<file path="config.mk">
export PLATFORM = ihp-sg13g2
export DESIGN_NAME = aes_load_interface
export DESIGN_NICKNAME = d
export VERILOG_FILES = /design/src/rtl/aes_load_interface.sv
export SDC_FILE = /design/constraint.sdc
export NUM_CORES = 1
export LEC_CHECK = 0
export BUFFER_PORTS_ARGS = -buffer_cell sg13g2_buf_2
export CAP_MARGIN = 20
export CELL_PAD_IN_SITES_DETAIL_PLACEMENT = 0
export CELL_PAD_IN_SITES_GLOBAL_PLACEMENT = 2
export CORE_MARGIN = 20
export CORE_UTILIZATION = 40
export DETAILED_ROUTE_END_ITERATION = 12
export GPL_TIMING_DRIVEN = 0
export PLACE_DENSITY = 0.88
export SKIP_CTS_REPAIR_TIMING = 1
export SYNTH_ARGS = -nofsm -noshare
export SYNTH_HDL_FRONTEND = slang
export SYNTH_SLANG_ARGS = --single-unit
</file>
<file path="constraint.sdc">
create_clock -name clk -period 1.6 [get_ports clk]
set_input_delay 0.24 -clock clk [delete_from_list [all_inputs] [get_ports clk]]
set_output_delay 0.24 -clock clk [all_outputs]
set_load 0.03 [all_outputs]
</file>
<file path="src/rtl/aes_load_interface.sv">
// ============================================================================
// Module  : aes_load_interface
// Brief   : Beat-serial plaintext/key loader with valid/ready handshake that
//           launches the AES engine and holds operands until it completes.
// Revision: 1.0 - initial release
// ============================================================================
`default_nettype none

module aes_load_interface #(
    parameter int IN_W  = 8,
    parameter int KEY_W = 128
) (
    input  logic              clk,
    input  logic              rst,
    input  logic [IN_W-1:0]   din,
    input  logic [1:0]        cmd,
    input  logic              din_valid,
    output logic              ready,
    input  logic              engine_done,
    output logic              key_start,
    output logic [127:0]      plain_out,
    output logic [KEY_W-1:0]  key_out,
    output logic              plain_loaded,
    output logic              key_loaded,
    output logic              err
);

    localparam int P_BEATS   = 128 / IN_W;
    localparam int K_BEATS   = KEY_W / IN_W;
    localparam int MAX_BEATS = (K_BEATS > P_BEATS) ? K_BEATS : P_BEATS;
    localparam int CNT_W     = $clog2(MAX_BEATS) + 1;

    localparam logic [CNT_W-1:0] c_one    = CNT_W'(1);
    localparam logic [CNT_W-1:0] c_p_last = CNT_W'(P_BEATS - 1);
    localparam logic [CNT_W-1:0] c_k_last = CNT_W'(K_BEATS - 1);

    localparam logic [1:0] c_cmd_abort = 2'b00;
    localparam logic [1:0] c_cmd_plain = 2'b01;
    localparam logic [1:0] c_cmd_key   = 2'b10;
    localparam logic [1:0] c_cmd_start = 2'b11;

    typedef enum logic [1:0] {
        ST_IDLE   = 2'd0,
        ST_LOAD_P = 2'd1,
        ST_LOAD_K = 2'd2,
        ST_RUN    = 2'd3
    } state_t;

    state_t           r_state;
    logic [CNT_W-1:0] r_cnt;
    logic             w_accept;

    assign w_accept = din_valid && ready;

    always_ff @(posedge clk) begin
        if (rst) begin
            r_state      <= ST_IDLE;
            r_cnt        <= '0;
            plain_out    <= '0;
            key_out      <= '0;
            plain_loaded <= 1'b0;
            key_loaded   <= 1'b0;
            key_start    <= 1'b0;
            err          <= 1'b0;
            ready        <= 1'b1;
        end else begin
            key_start <= 1'b0;
            err       <= 1'b0;
            case (r_state)
                ST_IDLE: begin
                    if (w_accept) begin
                        case (cmd)
                            c_cmd_plain: begin
                                // First beat restarts the register from scratch.
                                plain_out    <= {{(128-IN_W){1'b0}}, din};
                                plain_loaded <= 1'b0;
                                r_cnt        <= c_one;
                                r_state      <= ST_LOAD_P;
                            end
                            c_cmd_key: begin
                                key_out    <= {{(KEY_W-IN_W){1'b0}}, din};
                                key_loaded <= 1'b0;
                                r_cnt      <= c_one;
                                r_state    <= ST_LOAD_K;
                            end
                            c_cmd_start: begin
                                if (plain_loaded && key_loaded) begin
                                    key_start <= 1'b1;
                                    ready     <= 1'b0;
                                    r_state   <= ST_RUN;
                                end else begin
                                    err <= 1'b1;
                                end
                            end
                            default: ;
                        endcase
                    end
                end
                ST_LOAD_P: begin
                    if (w_accept) begin
                        case (cmd)
                            c_cmd_plain: begin
                                plain_out <= {plain_out[127-IN_W:0], din};
                                r_cnt     <= r_cnt + c_one;
                                if (r_cnt == c_p_last) begin
                                    plain_loaded <= 1'b1;
                                    r_state      <= ST_IDLE;
                                end
                            end
                            c_cmd_abort: begin
                                plain_out    <= '0;
                                plain_loaded <= 1'b0;
                                r_cnt        <= '0;
                                r_state      <= ST_IDLE;
                            end
                            default: err <= 1'b1;
                        endcase
                    end
                end
                ST_LOAD_K: begin
                    if (w_accept) begin
                        case (cmd)
                            c_cmd_key: begin
                                key_out <= {key_out[KEY_W-1-IN_W:0], din};
                                r_cnt   <= r_cnt + c_one;
                                if (r_cnt == c_k_last) begin
                                    key_loaded <= 1'b1;
                                    r_state    <= ST_IDLE;
                                end
                            end
                            c_cmd_abort: begin
                                key_out    <= '0;
                                key_loaded <= 1'b0;
                                r_cnt      <= '0;
                                r_state    <= ST_IDLE;
                            end
                            default: err <= 1'b1;
                        endcase
                    end
                end
                ST_RUN: begin
                    // Key stays resident so the next block only needs new plaintext.
                    if (engine_done) begin
                        plain_out    <= '0;
                        plain_loaded <= 1'b0;
                        ready        <= 1'b1;
                        r_state      <= ST_IDLE;
                    end
                end
                default: begin
                    r_state <= ST_IDLE;
                    ready   <= 1'b1;
                end
            endcase
        end
    end

endmodule

`default_nettype wire
</file>
==> results of run 1 <==
## synth_stat cells (all sizes together)
cell type	n
a21oi	270
a221oi	1
a22oi	2
and2	4
and3	2
buf	127
dfrbpq	268
inv	6
mux2	1
nand2	267
nand2b	5
nand3	261
nand3b	4
nand4	4
nor2	7
nor2b	4
nor3	5
nor4	1
o21ai	7
or3	1
tiehi	1
xnor2	1
xor2	2
## registers in the layout, summed over array words and instances, names as in the netlist
signal and cells:
key_out 128, plain_out 128, r_cnt 5, r_state 2
err 1, key_loaded 1, key_start 1, plain_loaded 1
ready 1
## worst min-delay path by stage
stage,from,end,slack [ns],cells past startpoint
2_1_floorplan,r_cnt[4],r_cnt[4],0.28,2
3_3_place_gp,plain_out[121],plain_out[121],0.28,2
3_5_place_dp,key_out[122],key_out[122],0.29,2
4_1_cts,din[4],key_out[4],0.1,3
5_1_grt,din[7],plain_out[7],0.10,3
6_report,din[4],key_out[4],0.12,3
## layout make-up
| class | instances | area (µm²) |
|---|---|---|
| Tie cell | 268 | 1950 |
| Clock buffer | 49 | 2030 |
| Multi-Input combinational cell | 849 | 7310 |
| Timing Repair Buffer | 385 | 3430 |
| Fill cell | 3095 | 24600 |
| Sequential cell | 268 | 13100 |
| Clock inverter | 1 | 10.9 |
| Inverter | 6 | 34.5 |
| Buffer | 127 | 1850 |
## layout by cell type, fill, tap and decap left out, types with 7 or more instances in the layout
cell type    n
buf_2      364
buf_8       29
buf_4       23
o21ai_1      7
a21oi_1    269
nand3_1    261
buf_16      51
dfrbpq_1   267
tiehi      268
nand2_1    265
buf_1       94
## kinds of logic after synthesis
group | count (synthesis) | synth area share, %
multiplexers | 1 | 0.0813
XOR/XNOR | 3 | 0.195
other | 1 | 0.0325
flip-flops | 268 | 58.8
buffers and inverters | 133 | 8.45
AO/OA/AOI/OAI | 280 | 11.4
AND/OR/NAND/NOR | 565 | 21.0
## routing by layer
metal,track usage [%],up-vias
Metal1,-,5645
Metal2,22.8,4858
Metal3,15.0,95
Metal4,0,0
Metal5,0,-
## through the flow
stage,std cells,cell area [µm²]
CTS,1953,29600
floorplan,1518,24300
finish,1953,29700
global route,1953,29700
global placement,1789,26700
detailed placement,1903,27500
## power by group through the flow
stage | Combinational [mW] | Sequential [mW] | Clock, mW
final | 0.711 | 9.11 | 6.11
after floorplan | 0.448 | 9.20 | 0
after detailed placement | 0.689 | 9.19 | 0
after CTS | 0.692 | 9.11 | 6.18
after global routing | 0.784 | 9.11 | 6.40
after global placement | 0.613 | 9.19 | 0
## worst max-delay path: cells and delay by family, from the launching register on
kind | cells | cell delay [ns]
buffers and inverters | 7 | 0.78
AND/OR/NAND/NOR | 4 | 0.33
flip-flops | 1 | 0.19
AO/OA/AOI/OAI | 1 | 0.07
==> summary.md, run 1 <==
| Metric | Value |
|---|---|
| Vias in the first global route | `11.3k` |
| FF-to-FF path depth | `12` |
| Average cell area after synthesis | `17.8 µm²` |
| P_int | `13.4 mW` |
| Starting Density | `41.1%` |
| Critical Path Slowest Stage Cell | `dfrbpq_2` |
| CTS sink cnt | `268` |
| Diode count | `0` |
| Die X | `276 µm` |
| Crit path launch | `r_state[1]` |
| Setup crit start kind | `flop` |
| Crit-path max cell delay | `0.19 ns` |
| Post-Route WL | `55.4 mm` |
| Setup TNS | `0 ns` |
| Input/output buffers | `271` |
| CP Data Required Time | `1.78 ns` |
| Die area | `76,300 µm²` |
| Warnings from Yosys | `1` |
| Fmax achieved | `669 MHz` |
| Critical path cell sequence | `buf_8 -> buf_4 -> and2_1 -> nand2_2 -> and2_1 -> buf_4 -> buf_8 -> buf_4 -> buf_8 -> buf_1 -> nand2_1 -> a21oi_1` |
| Vias | `10.6k` |
| Clock latency at the later pin of the worst-skew pair | `0.31 ns` |
| Final hold vios | `0` |
| Clock power share | `38.4%` |
| First-pass GRT wire length | `82.7 mm` |
| Post-Place Setup Slack | `-0.668 ns` |
| Pin count of the biggest net entering global routing | `9` |
| Die Y | `276 µm` |
| Top Metal Used | `Metal4` |
| CTS max path bufs | `3` |
| Leak Pwr | `1700 nW` |
| Initial antenna violation count | `0` |
| Comb power frac | `4.5%` |
| TritonCTS Buffers | `43` |
| Vias/cell | `5.43` |
| Pwr Total | `15.9 mW` |
| CP endpoint kind | `flop` |
| Peak supply drop | `7440 µV` |
| DR pass1 iterations | `4` |
| #FFs+latches synth | `268` |
| Post-synthesis sequential area ratio | `58.8%` |
| RR Endpoint | `plain_out[88]` |
| Netlist Area Pre-Place | `22,300 µm²` |
| Worst Tran Pin Value | `0.251 ns` |
| P&R area growth vs syn | `33.3%` |
| Worst-path maximum fanout | `8` |
| DR DRC count | `0` |
| Clk pin slew, worst setup/hold paths | `0.03 ns` |
| Final setup fails | `0` |
| RSZ-0062 raised after global routing | `false` |
| Synthesized netlist cell count | `1,251` |
| Most area-consuming cells after synthesis | `dfrbpq_1 (59%), a21oi_1 (11%), nand3_1 (11%), nand2_1 (8.6%), buf_16 (2.2%)` |
| Nets | `1,962` |
| Power Density | `536 nW/µm²` |
| Area leader, netlist | `dfrbpq_1` |
| DR iter-0 viols | `491` |
| DRT Metal2 WL | `29.9 mm` |
| Metal4 WL | `592 µm` |
| Global route overflow | `0` |
| Synth cell types | `29` |
| Crit path capture | `plain_out[88]` |
| Status | `completed` |
| Pins over their fanout limit | `0` |
| Switch Pwr | `2.54 mW` |
| Worst reg2reg setup slack | `0.10 ns` |
| Max_cap viols | `0` |
| Boundary pin count | `275` |
| Top cell type's share of synthesized area | `58.8%` |
| Routability cong. | `0.545` |
| Post-route ant nets | `0` |
| Root Buffer | `buf_8` |
| RR Startpoint | `r_state[1]` |
| TritonCTS clock tree | `done` |
| DP HPWL | `44.7 mm` |
| Hold WS | `0.121 ns` |
| Hold Path Class | `input pin to flop` |
| WL per Instance | `28.4 µm` |
| Share of cells above drive strength 1 | `24.4%` |
| Core Region | `54,300 µm²` |
| Net Sw Frac | `15.9%` |
| Slew Limit Fails | `0` |
| Worst Path Arrival | `1.68 ns` |
| Tcrit/Tclk final | `93.5%` |
| Clk_skew | `0.00722 ns` |
| Util after Layout | `54.7%` |
| Sequential share of power | `57.2%` |
| # rows | `61` |
| H-tree Lvls | `3` |
| Metal3 wire length | `24.8 mm` |
| Critical path class | `flop to flop` |
| Final min period | `1.50 ns` |
| Total global-route track usage | `9.26%` |
| Slew headroom | `90.0%` |
| # Taps | `0` |
| Worst setup margin | `0.104 ns` |
Power figures use the tool's default switching activity.
==> run 2, diff against run 1 <==
--- a/config.mk
+++ b/config.mk
@@ -5,7 +5,7 @@
 export SDC_FILE = /design/constraint.sdc
 export NUM_CORES = 1
 export LEC_CHECK = 0
-export BUFFER_PORTS_ARGS = -buffer_cell sg13g2_buf_2
+export BUFFER_PORTS_ARGS = -buffer_cell sg13g2_buf_4
 export CAP_MARGIN = 20
 export CELL_PAD_IN_SITES_DETAIL_PLACEMENT = 0
 export CELL_PAD_IN_SITES_GLOBAL_PLACEMENT = 2
==> summary.md, run 2 (same netlist as run 1, synthesis figures left out) <==
| Metric | Value |
|---|---|
| P&R area growth vs syn | `39.9%` |
| Post-Place Setup Slack | `-0.631 ns (+0.0373 ns)` |
| Metal3 wire length | `25.4 mm (+2.1%)` |
| Worst reg2reg setup slack | `0.07 ns (-0.04 ns)` |
| Multi-input gate area | `7300 µm² (about the same)` |
| Pin count of the biggest net entering global routing | `9 (unchanged)` |
| DR DRC count | `0 (unchanged)` |
| RR Endpoint | `key_out[100]` |
| Starting Density | `41.1% (unchanged)` |
| Setup crit start kind | `flop` |
| Core Region | `54,300 µm² (unchanged)` |
| TritonCTS clock tree | `done` |
| Leak Pwr | `1670 nW (-1.9%)` |
| Die Y | `276 µm (unchanged)` |
| Placed Cells | `1,903 (unchanged)` |
| CP Data Required Time | `1.78 ns (about the same)` |
| FF-to-FF path depth | `11 (-1)` |
| Boundary pin count | `275 (unchanged)` |
| Worst Path Arrival | `1.71 ns (+0.03 ns)` |
| Tcrit/Tclk final | `95.9% (+2.4 points)` |
| Hold path startpoint | `din[5]` |
| Critical Path Slowest Stage Cell | `dfrbpq_1` |
| WL per Instance | `28.6 µm (+0.87%)` |
| DR pass1 iterations | `4 (unchanged)` |
| Root Buffer | `buf_8` |
| Top flop regs | `key_out: 128 flops, plain_out: 128 flops, r_cnt: 5 flops` |
| # rows | `61 (unchanged)` |
| Die X | `276 µm (unchanged)` |
| Buffer and inverter count on the worst path | `8 (+1)` |
| Critical path cell sequence | `buf_8 -> buf_4 -> inv_2 -> nor3_1 -> buf_2 -> buf_8 -> buf_4 -> buf_2 -> buf_1 -> nand3_1 -> a21oi_1` |
| Clock latency at the later pin of the worst-skew pair | `0.30 ns (about the same)` |
| Vias/cell | `5.47 (+0.80%)` |
| Input/output buffers | `271 (unchanged)` |
| Peak supply drop | `35,300 µV (+370%)` |
| Pwr Total | `16.0 mW (+0.10%)` |
| Post-route ant nets | `0 (unchanged)` |
| Vias | `10.7k (+0.95%)` |
| CTS max path bufs | `3 (unchanged)` |
| Clk_skew | `0.00568 ns (-0.00153 ns)` |
| Hold Path Class | `input pin to flop` |
| CP endpoint kind | `flop` |
| TritonCTS Buffers | `43 (unchanged)` |
| Nets | `1,965 (+0.15%)` |
| Post-Route WL | `55.9 mm (+1.0%)` |
| CP top delay family | `buffers and inverters` |
| Initial antenna violation count | `0 (unchanged)` |
| Global route overflow | `0 (unchanged)` |
| Final min period | `1.53 ns (+0.0390 ns)` |
| WHS Path Cells | `3 (unchanged)` |
| Status | `completed` |
| Final setup fails | `0 (unchanged)` |
| Slew Limit Fails | `0 (unchanged)` |
| Crit-path max cell delay | `0.20 ns (about the same)` |
| Worst Hold End | `key_out[5]` |
| Pins over their fanout limit | `0 (unchanged)` |
| CTS sink cnt | `268 (unchanged)` |
| Final hold vios | `0 (unchanged)` |
| H-tree Lvls | `3 (unchanged)` |
| Fmax achieved | `652 MHz (-2.5%)` |
| Routability cong. | `0.545 (about the same)` |
| Fillers | `2,937 (-5.1%)` |
| Power Density | `511 nW/µm² (-4.6%)` |
| DRT Metal2 WL | `29.6 mm (-1.2%)` |
| Worst setup margin | `0.0652 ns (-0.0390 ns)` |
| Worst-path maximum fanout | `8 (unchanged)` |
| Worst Tran Pin Value | `0.249 ns (-0.00185 ns)` |
| DP HPWL | `45.6 mm (+2.1%)` |
| DR iter-0 viols | `406 (-17%)` |
| Diode count | `0 (unchanged)` |
| Critical path class | `flop to flop` |
| Most frequent cells in the layout | `buf_4 (292), a21oi_1 (270), tiehi (268)` |
| Most common cell after layout, fill and taps aside | `buf_4` |
| Slew headroom | `90.0% (about the same)` |
| Die area | `76,300 µm² (unchanged)` |
| RR Startpoint | `r_state[1]` |
| # Taps | `0 (unchanged)` |
| Clk pin slew, worst setup/hold paths | `0.03 ns (about the same)` |
| Placed inst area | `29,000 µm² (+5.4%)` |
| Max_cap viols | `0 (unchanged)` |
| Cell Count, Final, Fillers Out | `1,956 (+0.15%)` |
| Metal4 WL | `1.00 mm (+69%)` |
| Total global-route track usage | `9.48% (+0.23 points)` |
| Util after Layout | `57.5% (+2.7 points)` |
| Register area | `13,100 µm² (unchanged)` |
| First-pass GRT wire length | `84.4 mm (+2.0%)` |
| Vias in the first global route | `11.4k (+0.50%)` |
| Fin area | `31,200 µm² (+5.0%)` |
| Share of cells above drive strength 1 | `24.3% (-0.14 points)` |
[run 2: final cells by class]
class                           count  area share, %
Buffer                            127           5.94
Clock buffer                       49           6.49
Clock inverter                      1         0.0349
Inverter                            6          0.110
Multi-Input combinational cell    849           23.4
Sequential cell                   268           42.1
Tie cell                          268           6.23
Timing Repair Buffer              388           15.8
[run 2: stage by stage]
stage / hold slack, ns / setup TNS (ns)
floorplan: 0.281 / 0
global placement: 0.286 / 0
detailed placement: 0.290 / -68.26
CTS: 0.0900 / -70.55
global route: 0.0931 / -0.00389
finish: 0.118 / 0
[run 2: worst max path at each step]
| stage | from | to | slack, ns | depth (start not counted) |
|---|---|---|---|---|
| 2_1_floorplan | ready | plain_out[100] | 0.42 | 9 |
| 3_3_place_gp | din_valid | plain_out[100] | 0.25 | 10 |
| 3_5_place_dp | r_state[1] | plain_out[28] | -0.63 | 12 |
| 4_1_cts | r_state[1] | plain_out[43] | -0.64 | 12 |
| 5_1_grt | r_state[1] | key_out[103] | -0.004 | 11 |
| 6_report | r_state[1] | key_out[100] | 0.07 | 11 |
[run 2: where the power goes]
group	switching, mW	total, mW	internal (mW)
registers	0.0128	9.11	9.10
clock network	2.08	6.11	4.04
logic	0.452	0.726	0.273
total	2.54	16.0	13.4
[run 2: per-layer routing]
| layer | share of wire (%) | global-route usage [%] |
|---|---|---|
| Metal2 | 53 | 23.3 |
| Metal4 | 1.8 | 0.0730 |
| Metal3 | 45 | 15.4 |
| Metal5 | 0 | 0 |
[run 2: worst min-delay path: cells and delay by family]
| kind | cells | cell delay [ns] |
|---|---|---|
| AND/OR/NAND/NOR | 1 | 0.03 |
| AO/OA/AOI/OAI | 1 | 0.05 |
| buffers and inverters | 1 | 0.06 |
==> run 3, diff against run 2 <==
--- a/config.mk
+++ b/config.mk
@@ -7,10 +7,10 @@
 export LEC_CHECK = 0
 export BUFFER_PORTS_ARGS = -buffer_cell sg13g2_buf_4
 export CAP_MARGIN = 20
-export CELL_PAD_IN_SITES_DETAIL_PLACEMENT = 0
-export CELL_PAD_IN_SITES_GLOBAL_PLACEMENT = 2
+export CELL_PAD_IN_SITES_DETAIL_PLACEMENT = 1
+export CELL_PAD_IN_SITES_GLOBAL_PLACEMENT = 1
 export CORE_MARGIN = 20
-export CORE_UTILIZATION = 40
+export CORE_UTILIZATION = 48
 export DETAILED_ROUTE_END_ITERATION = 12
 export GPL_TIMING_DRIVEN = 0
 export PLACE_DENSITY = 0.88
==> summary.md, run 3 (same netlist as run 1, synthesis figures left out) <==
| Metric | Value |
|---|---|
| # Taps | `0 (unchanged)` |
| Worst Path Arrival | `1.73 ns (+0.02 ns)` |
| Die area | `65,400 µm² (-14%)` |
| Final min period | `1.55 ns (+0.0198 ns)` |
| Hold Path Class | `input pin to flop` |
| Root Buffer | `buf_8` |
| Global route overflow | `0 (unchanged)` |
| Input/output buffers | `271 (unchanged)` |
| Nets | `1,963 (-0.10%)` |
| Initial antenna violation count | `0 (unchanged)` |
| Peak supply drop | `23,600 µV (-33%)` |
| Hold WS | `0.122 ns (+0.00361 ns)` |
| Most frequent cells in the layout | `buf_4 (295), a21oi_1 (268), tiehi (268)` |
| First-pass GRT wire length | `91.9 mm (+8.9%)` |
| CP endpoint kind | `flop` |
| Post-Route WL | `61.7 mm (+10%)` |
| Slew Limit Fails | `0 (unchanged)` |
| Die Y | `256 µm (-7.5%)` |
| Tcrit/Tclk final | `97.2% (+1.2 points)` |
| Critical path class | `flop to flop` |
| Switch Pwr | `2.55 mW (+0.42%)` |
| CTS max path bufs | `3 (unchanged)` |
| Max_cap viols | `0 (unchanged)` |
| H-tree Lvls | `3 (unchanged)` |
| DP HPWL | `47.9 mm (+5.0%)` |
| Post-route ant nets | `0 (unchanged)` |
| Vias in the first global route | `12.0k (+5.5%)` |
| CTS sink cnt | `268 (unchanged)` |
| Most common cell after layout, fill and taps aside | `buf_4` |
| Boundary pin count | `275 (unchanged)` |
| Pwr Total | `16.0 mW (about the same)` |
| Power Density | `511 nW/µm² (about the same)` |
| P_int | `13.4 mW (about the same)` |
| DR DRC count | `0 (unchanged)` |
| Final hold vios | `0 (unchanged)` |
| Leak Pwr | `914 nW (-45%)` |
| Routability cong. | `0.553 (+1.4%)` |
| DR iter-0 viols | `699 (+72%)` |
| P&R area growth vs syn | `40.0% (about the same)` |
| Top flop regs | `key_out: 128 flops, plain_out: 128 flops, r_cnt: 5 flops` |
| Vias | `11.3k (+5.3%)` |
| Clock latency at the later pin of the worst-skew pair | `0.30 ns (about the same)` |
| Clk pin slew, worst setup/hold paths | `0.03 ns (about the same)` |
| Final setup fails | `0 (unchanged)` |
| Net Sw Frac | `16.0% (+0.053 points)` |
| Starting Density | `49.0% (+8.0 points)` |
| Vias/cell | `5.77 (+5.4%)` |
| Total global-route track usage | `12.2% (+2.7 points)` |
| WL per Instance | `31.6 µm (+10%)` |
| Core Region | `45,500 µm² (-16%)` |
| DR pass1 iterations | `5 (+1)` |
| Clk_skew | `0.00760 ns (+0.00191 ns)` |
| Pins over their fanout limit | `0 (unchanged)` |
| Slew headroom | `89.8% (-0.21 points)` |
| Fmax achieved | `643 MHz (-1.3%)` |
| Status | `completed` |
| Diode count | `0 (unchanged)` |
| Comb power frac | `4.7% (about the same)` |
| Clock power share | `38.2% (about the same)` |
| Setup crit start kind | `flop` |
| TritonCTS clock tree | `done` |
| Sequential share of power | `57.1% (about the same)` |
| # rows | `56 (-8.2%)` |
| CP Data Required Time | `1.77 ns (about the same)` |
| Worst-path maximum fanout | `8 (unchanged)` |
| Die X | `256 µm (-7.5%)` |
| Pin count of the biggest net entering global routing | `9 (unchanged)` |
| Worst Tran Pin Value | `0.255 ns (+0.00519 ns)` |
| TritonCTS Buffers | `43 (unchanged)` |
| Share of cells above drive strength 1 | `24.5% (+0.23 points)` |
-- run 3: area by class of cell --
class / count / area [µm²]
buffer: 127 / 1850
clock buffer: 49 / 2030
clock inverter: 1 / 10.9
fill: 2885 / 14300
inverter: 6 / 34.5
multi-input combinational: 849 / 7310
sequential: 268 / 13100
tie: 268 / 1950
timing repair buffer: 386 / 4940
-- run 3: metrics by stage --
step | utilization [%] | setup TNS [ns] | cells | area [µm²] | setup WS (ns)
finish | 68.7 | 0 | 1954 | 31300 | 0.0453
global placement | 61.9 | 0 | 1789 | 28200 | 0.271
global route | 68.7 | -0.0317 | 1954 | 31300 | -0.0149
floorplan | - | 0 | 1518 | 24300 | 0.424
detailed placement | 63.8 | -64.85 | 1903 | 29000 | -0.620
CTS | 68.2 | -69.11 | 1953 | 31100 | -0.669
-- run 3: power by group through the flow --
stage	sequential [mW]	clock (mW)	combinational (mW)
2_1_floorplan	9.20	0	0.448
3_3_place_gp	9.19	0	0.611
3_5_place_dp	9.19	0	0.704
4_1_cts	9.11	6.13	0.712
5_1_grt	9.11	6.35	0.823
6_report	9.11	6.10	0.755
-- run 3: layer usage --
metal / vias to the layer above / routed length, µm / global-route usage, %
Metal4: 2 / 1640 / 0.207
Metal3: 217 / 25000 / 17.5
Metal2: 5407 / 35000 / 32.7
Metal5: - / 4 / 0
Metal1: 5640 / - / -
-- run 3: critical path, stage by stage (launching register included) --
cell and delay (ns):
dfrbpq_1 0.20, buf_8 0.09, buf_4 0.11, and2_1 0.11, nand2_2 0.09, nand2_2 0.05, buf_8 0.09, buf_16 0.07
buf_8 0.12, buf_16 0.10, buf_2 0.12, nand3_1 0.17, a21oi_1 0.11
-- run 3: path summary, 6_finish.rpt --
path                        from              to  slack, ns  cells past startpoint
setup / recovery      r_state[1]   plain_out[30]       0.05                     12
hold / removal            din[2]    plain_out[2]       0.12                      3
setup reg to reg      r_state[1]   plain_out[30]       0.05                     12
hold reg to reg   plain_out[120]  plain_out[120]       0.30                      2
